## config.mk

```make
export PLATFORM = ihp-sg13g2
export DESIGN_NAME = mash_seq_ctrl
export DESIGN_NICKNAME = d
export VERILOG_FILES = /design/src/rtl/mash_pkg.sv /design/src/rtl/mash_lfsr.sv /design/src/rtl/mash_seq_ctrl.sv
export SDC_FILE = /design/constraint.sdc
export NUM_CORES = 1
export LEC_CHECK = 0
export ABC_CLOCK_PERIOD_IN_PS = 2900
export BUFFER_PORTS_ARGS = -buffer_cell sg13g2_buf_4
export CAP_MARGIN = 20
export CORE_MARGIN = 20
export CORE_UTILIZATION = 30
export CTS_CLUSTER_DIAMETER = 80
export CTS_CLUSTER_SIZE = 5
export DETAILED_ROUTE_END_ITERATION = 12
export GPL_ROUTABILITY_DRIVEN = 0
export PLACE_DENSITY = 0.42
export SYNTH_ARGS = -nofsm -noshare
export SYNTH_HDL_FRONTEND = slang
export SYNTH_SLANG_ARGS = --single-unit
```

## constraint.sdc

```tcl
create_clock -name clk -period 2.9 [get_ports clk]
set_input_delay 0.58 -clock clk [delete_from_list [all_inputs] [get_ports clk]]
set_output_delay 0.58 -clock clk [all_outputs]
set_load 0.1 [all_outputs]
```

## src/rtl/mash_pkg.sv

```systemverilog
// mash_pkg: shared state encoding, LFSR constants and default width for the MASH sequencer
package mash_pkg;
  localparam int MASH_WIDTH = 16;
  typedef logic [1:0] state_t;
  localparam state_t S_IDLE  = 2'd0;
  localparam state_t S_FLUSH = 2'd1;
  localparam state_t S_RAMP  = 2'd2;
  localparam state_t S_RUN   = 2'd3;
  // x^16+x^14+x^13+x^11+1 as a right-shifting Galois feedback mask
  localparam logic [15:0] LFSR_POLY = 16'hB400;
  localparam logic [15:0] LFSR_SEED = 16'hACE1;
endpackage

```

## src/rtl/mash_lfsr.sv

```systemverilog
// mash_lfsr: 16-bit Galois LFSR with synchronous seed load and advance enable
module mash_lfsr
  import mash_pkg::*;
(
  input  logic        clk,
  input  logic        load_i,
  input  logic        adv_i,
  output logic [15:0] q_o
);
  logic [15:0] q_q, q_d;
  always_comb q_d = load_i ? LFSR_SEED : adv_i ? ({1'b0, q_q[15:1]} ^ (q_q[0] ? LFSR_POLY : 16'h0)) : q_q;
  always_ff @(posedge clk) q_q <= q_d;
  assign q_o = q_q;
endmodule

```

## src/rtl/mash_seq_ctrl.sv

```systemverilog
// mash_seq_ctrl: MASH chain sequencer with target handshake, flush, slew-limited ramp and lock report
// Define MASH_DITHER_EN to add LFSR dither on frac_out[0] while in RUN.
module mash_seq_ctrl
  import mash_pkg::*;
#(
  parameter int WIDTH     = MASH_WIDTH,
  parameter int STEP      = 256,
  parameter int FLUSH_CYC = 4
) (
  input  logic             clk,
  input  logic             rst_n,
  input  logic             enable,
  input  logic             cfg_valid,
  output logic             cfg_ready,
  input  logic [WIDTH-1:0] cfg_word,
  input  logic             cfg_flush,
  output logic [WIDTH-1:0] frac_out,
  output logic             stage_rst_n,
  output logic             locked
);
  localparam int CW = FLUSH_CYC > 1 ? $clog2(FLUSH_CYC) : 1;
  // Saturate so a huge STEP still fits the WIDTH+1 magnitude compare
  localparam logic [WIDTH:0] STEP_W = (WIDTH+1)'(STEP >= 2**WIDTH ? 2**WIDTH : STEP);
`ifdef MASH_DITHER_EN
  localparam logic [WIDTH-1:0] LOCK_MASK = ~WIDTH'(1);
`else
  localparam logic [WIDTH-1:0] LOCK_MASK = '1;
`endif
  state_t           state_q, state_d;
  logic [CW-1:0]    cnt_q, cnt_d;
  logic [WIDTH-1:0] target_q, target_d, frac_q, frac_d, step;
  logic             ready_q, ready_d, srst_q, srst_d, locked_q, locked_d;
  logic             xfer, near;
  logic [WIDTH:0]   diff, mag;
  assign xfer = cfg_valid & ready_q;
  assign diff = {1'b0, target_q} - {1'b0, frac_q};
  assign mag  = diff[WIDTH] ? -diff : diff;
  assign near = mag <= STEP_W;
  assign step = diff[WIDTH] ? frac_q - STEP_W[WIDTH-1:0] : frac_q + STEP_W[WIDTH-1:0];
  always_ff @(posedge clk) begin
    if (!rst_n) begin
      state_q <= S_IDLE;
      cnt_q   <= '0;
    end else begin
      state_q <= state_d;
      cnt_q   <= cnt_d;
    end
  end
  always_comb begin
    state_d = state_q;
    cnt_d   = cnt_q;
    if (!enable) begin
      state_d = S_IDLE;
      cnt_d   = '0;
    end else if (state_q == S_IDLE || (state_q == S_RUN && xfer && cfg_flush)) begin
      state_d = S_FLUSH;
      cnt_d   = CW'(FLUSH_CYC - 1);
    end else if (state_q == S_FLUSH) begin
      state_d = cnt_q == '0 ? S_RAMP : S_FLUSH;
      cnt_d   = cnt_q == '0 ? cnt_q : cnt_q - 1'b1;
    end else if (state_q == S_RAMP && near) begin
      state_d = S_RUN;
    end else if (state_q == S_RUN && xfer) begin
      state_d = S_RAMP;
    end
  end
  always_comb begin
    target_d = xfer ? cfg_word : target_q;
    frac_d   = (state_d == S_IDLE || state_d == S_FLUSH) ? '0 :
               state_q == S_RAMP ? (near ? target_q : step) : frac_q;
    ready_d  = state_d == S_IDLE || state_d == S_RUN;
    srst_d   = state_d == S_RAMP || state_d == S_RUN;
    locked_d = state_d == S_RUN && ((frac_d ^ target_d) & LOCK_MASK) == '0;
  end
  always_ff @(posedge clk) begin
    if (!rst_n) begin
      target_q <= '0;
      frac_q   <= '0;
      ready_q  <= 1'b0;
      srst_q   <= 1'b0;
      locked_q <= 1'b0;
    end else begin
      target_q <= target_d;
      frac_q   <= frac_d;
      ready_q  <= ready_d;
      srst_q   <= srst_d;
      locked_q <= locked_d;
    end
  end
  assign cfg_ready   = ready_q;
  assign stage_rst_n = srst_q;
  assign locked      = locked_q;
`ifdef MASH_DITHER_EN
  logic [15:0] lfsr;
  mash_lfsr u_lfsr (
    .clk    (clk),
    .load_i (!rst_n || (state_d == S_FLUSH && state_q != S_FLUSH)),
    .adv_i  (state_q == S_RUN),
    .q_o    (lfsr)
  );
  assign frac_out = frac_q ^ {{(WIDTH-1){1'b0}}, state_q == S_RUN && lfsr[0]};
`else
  assign frac_out = frac_q;
`endif
endmodule

```

# Yosys cells after proc, flatten, opt, wreduce, memory -nomap -nowiden
# Index checks and enable logic that the tools add are counted.
# classes
add_sub_neg	5
mul	0
div_mod_pow	0
order_cmp	1
eq_ne	7
shifts	0
mux	15
bitwise	2
reduce_logical	15
# ops
op	count
two-way mux 16 bit	5
two-way mux 2 bit	9
less-or-equal comparator 17 x 9 -> 1 bit, second input constant	1
two-way mux 17 bit	1
negator 17 bit	1
subtractor 16 x 16 -> 17 bit	1
adder 16 x 9 -> 16 bit, second input constant	1
zero test 16 bit	1
subtractor 16 x 9 -> 16 bit, second input constant	1
bitwise XOR 16 bit	1
equality test 2 bit, second input constant	4
zero test 2 bit	3
equality test 2 x 1 -> 1 bit, second input constant	2
logical AND 1 bit	4
logical OR 1 bit	4
AND reduction 2 bit	2
!= test 2 bit, second input constant	1
nonzero test 2 bit	1
subtractor 2 x 1 -> 2 bit, second input constant	1
AND 1 bit	1
# word_totals
regBits	39
latchBits	0
mem_bits_rw	0
mem_bits_ro	0
out_inout_bits	19
word_cells	52
mem_count	0

# Longest topological paths before layout
# Gate-level depths: netlist of run 1.
# depth
word_depth	15
depth_mapped	20

# Worst setup path before layout of run 1
# Ideal clock, no wire load.
# synth_path
kind	reg-to-reg
startpoint	register frac_q[7], in the netlist frac_out[7]
endpoint	register locked_q, in the netlist locked
setup_time_ns	0.120
arrival_time_ns	2.856
t_required_ns	2.780
setup_slack_ns	-0.076
path_stages_with_launch	20
path_buffers	5
synth_period_minus_slack_ns	2.976
path_cell_list	dfrbpq_1 > buf_8 > nand2b_2 > buf_8 > a221oi_1 > or3_1 > buf_8 > nor2_1 > a21oi_2 > xnor2_1 > or4_1 > or4_1 > buf_2 > nand2_1 > buf_2 > o21ai_1 > a22oi_1 > mux4_1 > a221oi_1 > and4_1
# synth_between
elab_chain_cells	15
elab_cells_between_ends	22
# synth_rtl
element	line	text
start, declared	mash_seq_ctrl.sv:31	logic [WIDTH-1:0] target_q, target_d, frac_q, frac_d, step;
start signal, assigned	mash_seq_ctrl.sv:84	frac_q <= frac_d;
subtractor 16 x 16 -> 17 bit	mash_seq_ctrl.sv:36	assign diff = {1'b0, target_q} - {1'b0, frac_q};
negator 17 bit	mash_seq_ctrl.sv:37	assign mag = diff[WIDTH] ? -diff : diff;
two-way mux 17 bit	mash_seq_ctrl.sv:37	
less-or-equal comparator 17 x 9 -> 1 bit	mash_seq_ctrl.sv:38	assign near = mag <= STEP_W;
logical AND 1 bit	mash_seq_ctrl.sv:61	end else if (state_q == S_RAMP && near) begin
two-way mux 2 bit	mash_seq_ctrl.sv:61	
two-way mux 2 bit	mash_seq_ctrl.sv:58	end else if (state_q == S_FLUSH) begin
two-way mux 2 bit	mash_seq_ctrl.sv:55	end else if (state_q == S_IDLE || (state_q == S_RUN && xfer && cfg_flush)) begin
two-way mux 2 bit	mash_seq_ctrl.sv:52	if (!enable) begin
equality test 2 x 1 -> 1 bit or zero test 2 bit (tied branches)	mash_seq_ctrl.sv:69	frac_d = (state_d == S_IDLE || state_d == S_FLUSH) ? '0 :
logical OR 1 bit	mash_seq_ctrl.sv:69	
two-way mux 16 bit	mash_seq_ctrl.sv:69	
bitwise XOR 16 bit	mash_seq_ctrl.sv:73	locked_d = state_d == S_RUN && ((frac_d ^ target_d) & LOCK_MASK) == '0;
zero test 16 bit	mash_seq_ctrl.sv:73	
logical AND 1 bit (*)	mash_seq_ctrl.sv:73	
end signal, assigned	mash_seq_ctrl.sv:87	locked_q <= locked_d;
end, declared	mash_seq_ctrl.sv:32	logic ready_q, ready_d, srst_q, srst_d, locked_q, locked_d;
# Mark *: on every way between the ends. The rest lies on a longest branch, timed or not.
# A chain may end at the register's enable or synchronous reset.

# Worst setup path after layout of run 1
# layout_path
startpoint	register target_q[2]
endpoint	register locked_q, in the netlist locked
# layout_between
elab_chain_cells	15
elab_cells_between_ends	21
# layout_rtl
element	line	text
start, declared	mash_seq_ctrl.sv:31	
start signal, assigned	mash_seq_ctrl.sv:83	target_q <= target_d;
subtractor 16 x 16 -> 17 bit	mash_seq_ctrl.sv:36	
negator 17 bit	mash_seq_ctrl.sv:37	
two-way mux 17 bit	mash_seq_ctrl.sv:37	
less-or-equal comparator 17 x 9 -> 1 bit	mash_seq_ctrl.sv:38	
logical AND 1 bit	mash_seq_ctrl.sv:61	
two-way mux 2 bit	mash_seq_ctrl.sv:61	
two-way mux 2 bit	mash_seq_ctrl.sv:58	
two-way mux 2 bit	mash_seq_ctrl.sv:55	
two-way mux 2 bit	mash_seq_ctrl.sv:52	
equality test 2 x 1 -> 1 bit or zero test 2 bit (tied branches)	mash_seq_ctrl.sv:69	
logical OR 1 bit	mash_seq_ctrl.sv:69	
two-way mux 16 bit	mash_seq_ctrl.sv:69	
bitwise XOR 16 bit	mash_seq_ctrl.sv:73	
zero test 16 bit	mash_seq_ctrl.sv:73	
logical AND 1 bit (*)	mash_seq_ctrl.sv:73	
# Marks and branches as above.

==> flow_summary.toml, run 1 <==
[run_status]
outcome = "completed"

[clock_network]
ctsHoldBuffers = 0
cts.clk_slew.worst_paths_ns = 0.03
cts-root-buf = "buf_8"
h-tree-depth = 3
insertion_delay_ns = 0.19
clockBufferDepth = 2
cts_buffers = 9
cts_tree = "done"
cts.sinks = 38

[route]
dr.pass1.iters = 4
drt_iter0_drc = 316
detail_route.wl_per_cell_um = 27.1
drc = 0
ant_nets = 0
wirelength_um = 20500
via_count = 4842
viasPerCell = 6.38

[placed_design]
port_buffers = 39
dp_slack_ns = 0.0514
dp.cells = 726
placed_area_um2 = 8460
detailed_place_hpwl_um = 16800

[power]
p_sw_uw = 320
pwr-share-comb_pct = 17.3
clockPowerShare_pct = 29.4
internal_power_mw = 1.05
leakagePower_nw = 997
worst_ir_drop_vdd_mv = 1.87
switching_share_pct = 23.3
seq_power_share_pct = 53.3
total_power_mw = 1.38
p_per_area_nw_per_um2 = 154

[yosys]
avgSynthCellArea_um2 = 12.1
synth-seq-area-share_pct = 24.7
synth.most_common_cell = "nand2_1"
synth_flop_cell = "dfrbpq_1"
netlist_area_um2 = 7530
synth_top_area_share_pct = 24.7
syn_inst = 621
synth_area_leaders = "dfrbpq_1 (25%), o21ai_1 (6.9%), nand2_1 (5.8%), a21oi_1 (5.2%), nor2_1 (5.0%)"
yosys_register_bits = 38
yosys.area.top_type = "dfrbpq_1"
ys.warnings.count = 1
synthTopCellsByCount = "nand2_1 (60), o21ai_1 (57), nor2_1 (52)"
yosysUniqueCellTypes = 37

[floorplanning]
nWellTaps = 0
row_count = 41
fp.dieArea_um2 = 39400
design.core.area_um2 = 24500
start_util_pct = 30.8
fp.dieW_um = 198
die_h_um = 198
io_pins = 40

[timing]
skew_ns = 0.00848
finalMaxSlewViolations = 0
max-slew-margin-rel_pct = 85.8
finalCritPeriodShare_pct = 93.4
fmax_mhz = 369
drv_fanout = 0
finalHoldViolCount = 0
setup_viol = 0
post-route-min-period_ns = 2.71
worstMarginPinSlew_ns = 0.357
worst_slack_ns = 0.192

[worst_setup_path]
required_ns = 2.97
r2r_start = "target_q[2]$_SDFF_PN0_"
path_class = "reg -> reg"
crit_arrival_ns = 2.77
path_max_fanout = 6
end_kind = "flop"
worstRegToRegCells = 16
r2r-end = "locked$_SDFF_PN0_"
r2r_slack_ns = 0.19
cp-start-kind = "flop"

[final_layout]
final_nets = 778
final_layout_size_suffix_gt1_share_pct = 12.4
fillers = 1675
multi_input_area_um2 = 4950
final_area_um2 = 8940
regArea_um2 = 1880
antenna_cells = 0
syn2layout_area_growth_pct = 18.8
fin_cells = 759

[hold_path]
hp-class = "reg -> reg"
hold_path_startpoint = "target_q[4]$_SDFF_PN0_"
hold_path_depth = 2
min_to = "frac_out[4]$_SDFF_PN0_"

[global_routing]
grt_overflow = 0
grt_pass1_vias = 4816
grt_util_all_layers_pct = 7.06
antenna_found_initial = 0
grt_max_degree = 9
grt_first_pass_wirelength_um = 31700

[job]
drv_cap = 0
cells in the final DEF (no fill, tap or decap), drive strengths merged:
| cell | n |
|---|---|
| or3 | 7 |
| nand3 | 32 |
| nand2b | 27 |
| dfrbpq | 38 |
| nor4 | 16 |
| a221oi | 20 |
| or2 | 3 |
| or4 | 5 |
| nand3b | 10 |
| and4 | 9 |
| tiehi | 38 |
| inv | 36 |
| xnor2 | 5 |
| a21oi | 46 |
| o21ai | 57 |
| and3 | 6 |
| nor2 | 53 |
| mux4 | 1 |
| nor3 | 28 |
| nand2 | 60 |
| a22oi | 18 |
| xor2 | 5 |
| a21o | 10 |
| nand4 | 24 |
| nor2b | 16 |
| and2 | 27 |
| mux2 | 8 |
| buf | 154 |
state kept, by name, indices dropped and copies added, names as in the netlist:
name,flops
stage_rst_n,1
state_q,1
cfg_ready,1
locked,1
frac_out,16
cnt_q,2
target_q,16
per-stage QoR:
step                      utilization [%]  hold slack [ns]  setup TNS, ns
after CTS                            35.5            0.320              0
after detailed placement             34.6            0.312              0
after global placement               34.6            0.307              0
after floorplan                         -            0.287              0
after global routing                 36.5            0.332        -0.0105
final                                36.5            0.310              0
area by class of cell:
cell class	count	area share, %
inverter	34	2.11
tie	38	3.08
sequential	38	21.0
clock buffer	11	2.54
clock inverter	2	0.122
timing repair buffer	143	15.7
multi-input combinational	493	55.4
how the worst max path moves through the flow:
stage                                start           endpoint  slack, ns  cells after the start
floorplan           frac_out[3]$_SDFF_PN0_  locked$_SDFF_PN0_       0.02                     17
global placement    target_q[9]$_SDFF_PN0_  locked$_SDFF_PN0_       0.06                     15
detailed placement  target_q[2]$_SDFF_PN0_  locked$_SDFF_PN0_       0.05                     16
CTS                 target_q[2]$_SDFF_PN0_  locked$_SDFF_PN0_       0.04                     14
global route        frac_out[5]$_SDFF_PN0_  locked$_SDFF_PN0_      -0.01                     16
finish              target_q[2]$_SDFF_PN0_  locked$_SDFF_PN0_       0.19                     16
per-layer routing:
metal | part of all wire, % | wire, um | vias up | track usage, %
Metal1 | - | - | 2477 | -
Metal2 | 48 | 9870 | 2250 | 16.4
Metal3 | 49 | 9980 | 115 | 12.2
Metal4 | 3.4 | 702 | 0 | 0.0569
Metal5 | 0 | 0 | - | 0
power by group through the flow:
stage | Sequential [mW] | Clock (mW) | Combinational [mW]
global placement | 0.739 | 0 | 0.230
detailed placement | 0.738 | 0 | 0.230
floorplan | 0.738 | 0 | 0.162
finish | 0.733 | 0.404 | 0.238
global route | 0.734 | 0.440 | 0.264
CTS | 0.732 | 0.415 | 0.232
logic make-up (layout without fill, tap and decap cells):
family                 Yosys count  in the layout  synth area share [%]
AND/OR/NAND/NOR                323            323                  40.0
AO/OA/AOI/OAI                  151            151                  20.8
buffers and inverters           89            190                  10.1
flip-flops                      38             38                  24.7
XOR/XNOR                        10             10                  1.93
multiplexers                     9              9                  2.43
other                            1             38                0.0964
worst max-delay path, cell delays in order (launching register included):
cell      delay (ns)
dfrbpq_2        0.20
nor2b_2         0.10
a21oi_1         0.16
nand4_1         0.14
buf_4           0.12
and3_2          0.12
a221oi_1        0.16
nand3b_1        0.12
or4_1           0.23
or4_1           0.22
nand2_1         0.11
buf_1           0.12
a21oi_1         0.05
a221oi_1        0.18
mux4_1          0.21
a221oi_1        0.16
and4_1          0.18
timing repair:
item                       CTS  global route
setup buffers                0            22
setup endpoints to repair    0             1
resized for setup            0            24
(Power assumes the default switching activity.)
==> run 2, diff against run 1 <==
--- a/config.mk
+++ b/config.mk
@@ -10,6 +10,7 @@
 export CAP_MARGIN = 20
 export CORE_MARGIN = 20
 export CORE_UTILIZATION = 30
+export CTS_BUF_LIST = sg13g2_buf_4
 export CTS_CLUSTER_DIAMETER = 80
 export CTS_CLUSTER_SIZE = 5
 export DETAILED_ROUTE_END_ITERATION = 12
==> flow_summary.toml, run 2 (synthesis results as in run 1) <==
[clock_network]
cts_buffers = 9
ctsHoldBuffers = 0
cts.clk_slew.worst_paths_ns = 0.05
insertion_delay_ns = 0.26
cts-root-buf = "buf_4"
cts.sinks = 38
cts_tree = "done"
h-tree-depth = 3
clockBufferDepth = 2

[floorplanning]
fp.dieW_um = 198
io_pins = 40
design.core.area_um2 = 24500
die_h_um = 198
fp.dieArea_um2 = 39400
nWellTaps = 0
row_count = 41
start_util_pct = 30.8

[timing]
hold_slack_ns = 0.316
finalMaxSlewViolations = 0
max-slew-margin-rel_pct = 87.1
finalHoldViolCount = 0
fmax_mhz = 365
skew_ns = 0.0176
worst_slack_ns = 0.157
finalCritPeriodShare_pct = 94.6
drv_fanout = 0
worstMarginPinSlew_ns = 0.324
rsz0062_at_grt = "yes"
post-route-min-period_ns = 2.74
setup_viol = 0

[route]
detail_route.wl_per_cell_um = 27.1
ant_nets = 0
drt_iter0_drc = 355
via_count = 4884
drc = 0
viasPerCell = 6.38
dr.pass1.iters = 4
wirelength_um = 20700

[worst_setup_path]
path_max_fanout = 5
r2r_start = "frac_out[5]$_SDFF_PN0_"
critPathTopFamily = "simple AND/OR/NAND/NOR gates"
path_class = "reg -> reg"
critical_path.max_stage_delay_ns = 0.23
crit_arrival_ns = 2.88
crit_slowest_cell = "or4_1"
cpMostUsedCell = "a221oi_1"
required_ns = 3.04
r2r_slack_ns = 0.16
r2r-end = "locked$_SDFF_PN0_"
worstRegToRegCells = 17
cp-start-kind = "flop"
path_buf_inv = 3
end_kind = "flop"
crit_path_cell_trace = "nand2b_1, and3_2, buf_1, nand4_1, buf_4, and3_2, a221oi_1, nand3b_1, or4_1, or4_1, nand2_1, buf_1, a21oi_1, a221oi_1, mux4_1, a221oi_1, and4_1"

[hold_path]
min_to = "frac_out[4]$_SDFF_PN0_"
hp-class = "reg -> reg"
hold_path_depth = 2
hold_path_startpoint = "target_q[4]$_SDFF_PN0_"

[job]
drv_cap = 0

[placed_design]
port_buffers = 39
detailed_place_hpwl_um = 16800
dp_slack_ns = 0.0514

[global_routing]
grt_first_pass_wirelength_um = 31700
grt_max_degree = 9
grt_pass1_vias = 4810
antenna_found_initial = 0
grt_util_all_layers_pct = 7.05
grt_overflow = 0

[power]
p_per_area_nw_per_um2 = 139
worst_ir_drop_vdd_mv = 2.44
leakagePower_nw = 994
total_power_mw = 1.24

[final_layout]
final_common_cell = "buf_1"
syn2layout_area_growth_pct = 18.6
final_layout_size_suffix_gt1_share_pct = 12.3
final_nets = 785
antenna_cells = 0
layout_common_cells = "buf_1 (99), nand2_1 (60), o21ai_1 (57)"

[run_status]
outcome = "completed"
## run 2: worst max-delay path by stage
stage                                       from           endpoint  slack (ns)  cells after the start
after detailed placement  target_q[2]$_SDFF_PN0_  locked$_SDFF_PN0_        0.05                     16
after CTS                 target_q[2]$_SDFF_PN0_  locked$_SDFF_PN0_        0.03                     14
after floorplan           frac_out[3]$_SDFF_PN0_  locked$_SDFF_PN0_        0.02                     17
final                     frac_out[5]$_SDFF_PN0_  locked$_SDFF_PN0_        0.16                     17
after global placement    target_q[9]$_SDFF_PN0_  locked$_SDFF_PN0_        0.06                     15
after global routing      frac_out[4]$_SDFF_PN0_  locked$_SDFF_PN0_       -0.03                     17
## run 2: final cells by class
type / count / area, um^2
Fill cell: 1679 / 15500
Clock buffer: 9 / 131
Tie cell: 38 / 276
Inverter: 34 / 187
Timing Repair Buffer: 150 / 1470
Multi-Input combinational cell: 493 / 4960
Sequential cell: 38 / 1880
Clock inverter: 4 / 21.8
## run 2: tightest hold or removal path, delay by kind of cell, from the launching register on
family	cells	cell delay, ns
and+or+nand+nor	1	0.04
AOI/OAI and AO/OA	1	0.05
DFF	1	0.20
## run 2: report_power, final
group | switching, mW | internal [mW]
Clock | 0.150 | 0.118
Sequential | 0.00832 | 0.721
Combinational | 0.149 | 0.0927
## run 2: per-layer routing
layer | routed length [um] | GRT usage (%) | part of all wire [%]
Metal5 | 0 | 0 | 0
Metal3 | 9960 | 12.2 | 48
Metal2 | 10100 | 16.4 | 49
Metal4 | 660 | 0.0569 | 3.2
## run 2: what timing repair did
item,in CTS,in global routing
setup endpoints to repair,0,1
setup buffers,0,28
resized for setup,0,26
endpoints found under the hold margin,0,0
## run 2: through the flow
step	setup TNS (ns)	util, %	std cells	instance area (um^2)
4_1_cts	0	35.2	739	8610
5_1_grt	-0.0336	36.5	766	8930
6_report	0	36.5	766	8930
3_3_place_gp	0	34.6	726	8460
3_5_place_dp	0	34.6	726	8460
2_1_floorplan	0	-	658	7800
==> run 3, diff against run 2 <==
==> constraint.sdc (replaced) <==
create_clock -name clk -period 2.9 [get_ports clk]
set_input_delay 0.58 -clock clk [delete_from_list [all_inputs] [get_ports clk]]
set_output_delay 0.58 -clock clk [all_outputs]
set_load 0.01 [all_outputs]
==> flow_summary.toml, run 3 (synthesis results as in run 1) <==
[global_routing]
grt_overflow = 0
grt_first_pass_wirelength_um = 32800
grt_util_all_layers_pct = 7.38
antenna_found_initial = 0
grt_pass1_vias = 4929
grt_max_degree = 9

[floorplanning]
fp.dieW_um = 198
row_count = 41
design.core.area_um2 = 24500
die_h_um = 198
nWellTaps = 0
start_util_pct = 30.8
io_pins = 40
fp.dieArea_um2 = 39400

[placed_design]
detailed_place_hpwl_um = 17800
port_buffers = 39

[clock_network]
cts.sinks = 38
clockBufferDepth = 2
cts_tree = "done"
h-tree-depth = 3
insertion_delay_ns = 0.26
cts_buffers = 9
cts-root-buf = "buf_4"
cts.clk_slew.worst_paths_ns = 0.05

[route]
viasPerCell = 6.21
via_count = 4946
wirelength_um = 21500
wl_metal2_um = 10500
drc = 0
routed-wl-metal3_um = 10500
dr.pass1.iters = 4
ant_nets = 0
detail_route.wl_per_cell_um = 27.0
wl_metal4_um = 603
drt_iter0_drc = 289

[timing]
drv_fanout = 0
rsz0062_at_grt = "yes"
worst_slack_ns = -0.0433
max-slew-margin-rel_pct = 85.9
worstMarginPinSlew_ns = 0.353
fmax_mhz = 340
post-route-min-period_ns = 2.94
finalHoldViolCount = 0
hold_slack_ns = 0.327
setup_viol = 1
skew_ns = 0.0113
finalCritPeriodShare_pct = 101
finalMaxSlewViolations = 0

[worst_setup_path]
end_kind = "flop"
path_max_fanout = 7
cp-start-kind = "flop"
r2r_slack_ns = -0.04
crit_arrival_ns = 3.09
required_ns = 3.04
path_class = "reg -> reg"

[hold_path]
hp-class = "reg -> reg"

[run_status]
outcome = "complete, but fails checks"
violations = "negative setup slack"

[power]
p_per_area_nw_per_um2 = 135
leakagePower_nw = 984
worst_ir_drop_vdd_mv = 1.27

[final_layout]
final_nets = 818
layout_common_cells = "buf_1 (128), nand2_1 (60), o21ai_1 (57)"
utilization_pct = 37.3
antenna_cells = 0
syn2layout_area_growth_pct = 21.2
final_common_cell = "buf_1"
final_layout_size_suffix_gt1_share_pct = 11.0

[job]
drv_cap = 0
run 3: cell count changes in the layout (fill, tap and decap cells not counted), moves of 3 or more:
cell	previous run	this run
a21oi_1	40	43
a21oi_2	6	3
buf_4	52	48
buf_1	99	128
buf_2	4	11
run 3: final cells by class:
type / instances / area (um^2)
clock buffer: 9 / 131
clock inverter: 2 / 10.9
fill: 1671 / 15300
inverter: 34 / 187
multi-input combinational: 493 / 4910
sequential: 38 / 1880
tie: 38 / 276
timing repair buffer: 183 / 1730
run 3: report_power, final:
part | internal (mW) | switching (mW)
clock network | 0.116 | 0.144
logic | 0.0972 | 0.146
registers | 0.721 | 0.00786
total | 0.934 | 0.298
run 3: final timing paths:
| check | from | endpoint | cells after the start |
|---|---|---|---|
| hold reg to reg | target_q[5]$_SDFF_PN0_ | frac_out[5]$_SDFF_PN0_ | 2 |
| setup / recovery | frac_out[5]$_SDFF_PN0_ | locked$_SDFF_PN0_ | 20 |
| setup reg to reg | frac_out[5]$_SDFF_PN0_ | locked$_SDFF_PN0_ | 20 |
| hold / removal | target_q[5]$_SDFF_PN0_ | frac_out[5]$_SDFF_PN0_ | 2 |
run 3: critical path, cell delays in order, from the launching register on:
cell      delay (ns)
dfrbpq_2        0.20
nand2b_1        0.10
and3_2          0.12
a221oi_1        0.20
buf_2           0.14
buf_1           0.07
nand4_1         0.13
a21oi_2         0.12
xnor2_1         0.10
or4_1           0.21
buf_2           0.09
nor4_2          0.18
o21ai_1         0.15
buf_8           0.13
buf_8           0.08
buf_8           0.08
a22oi_1         0.08
nand4_1         0.13
a22oi_1         0.18
and4_1          0.21
and4_1          0.13
run 3: repair_timing:
| item | 4_1_cts | 5_1_grt |
|---|---|---|
| setup buffers | 17 | 14 |
| hold buffers | 0 | 0 |
| setup endpoints to repair | 1 | 4 |
| gates resized for setup | 12 | 11 |
| pin swaps | 13 | 20 |
run 3: routing by layer:
metal / global-route usage (%) / share of wire (%)
Metal4: 0.0227 / 2.8
Metal2: 17.0 / 49
Metal5: 0 / 0
Metal3: 12.9 / 49
run 3: metrics by stage:
| step | TNS (ns) | total power, mW | cells | setup slack [ns] | cell area (um^2) |
|---|---|---|---|---|---|
| floorplan | 0 | 0.896 | 658 | 0.232 | 7800 |
| global placement | -0.0813 | 0.970 | 758 | -0.0813 | 8690 |
| detailed placement | -0.127 | 0.971 | 758 | -0.127 | 8690 |
| CTS | 0 | 1.24 | 785 | 0.00150 | 8980 |
| global route | -0.172 | 1.30 | 797 | -0.172 | 9120 |
| finish | -0.0433 | 1.23 | 797 | -0.0433 | 9120 |
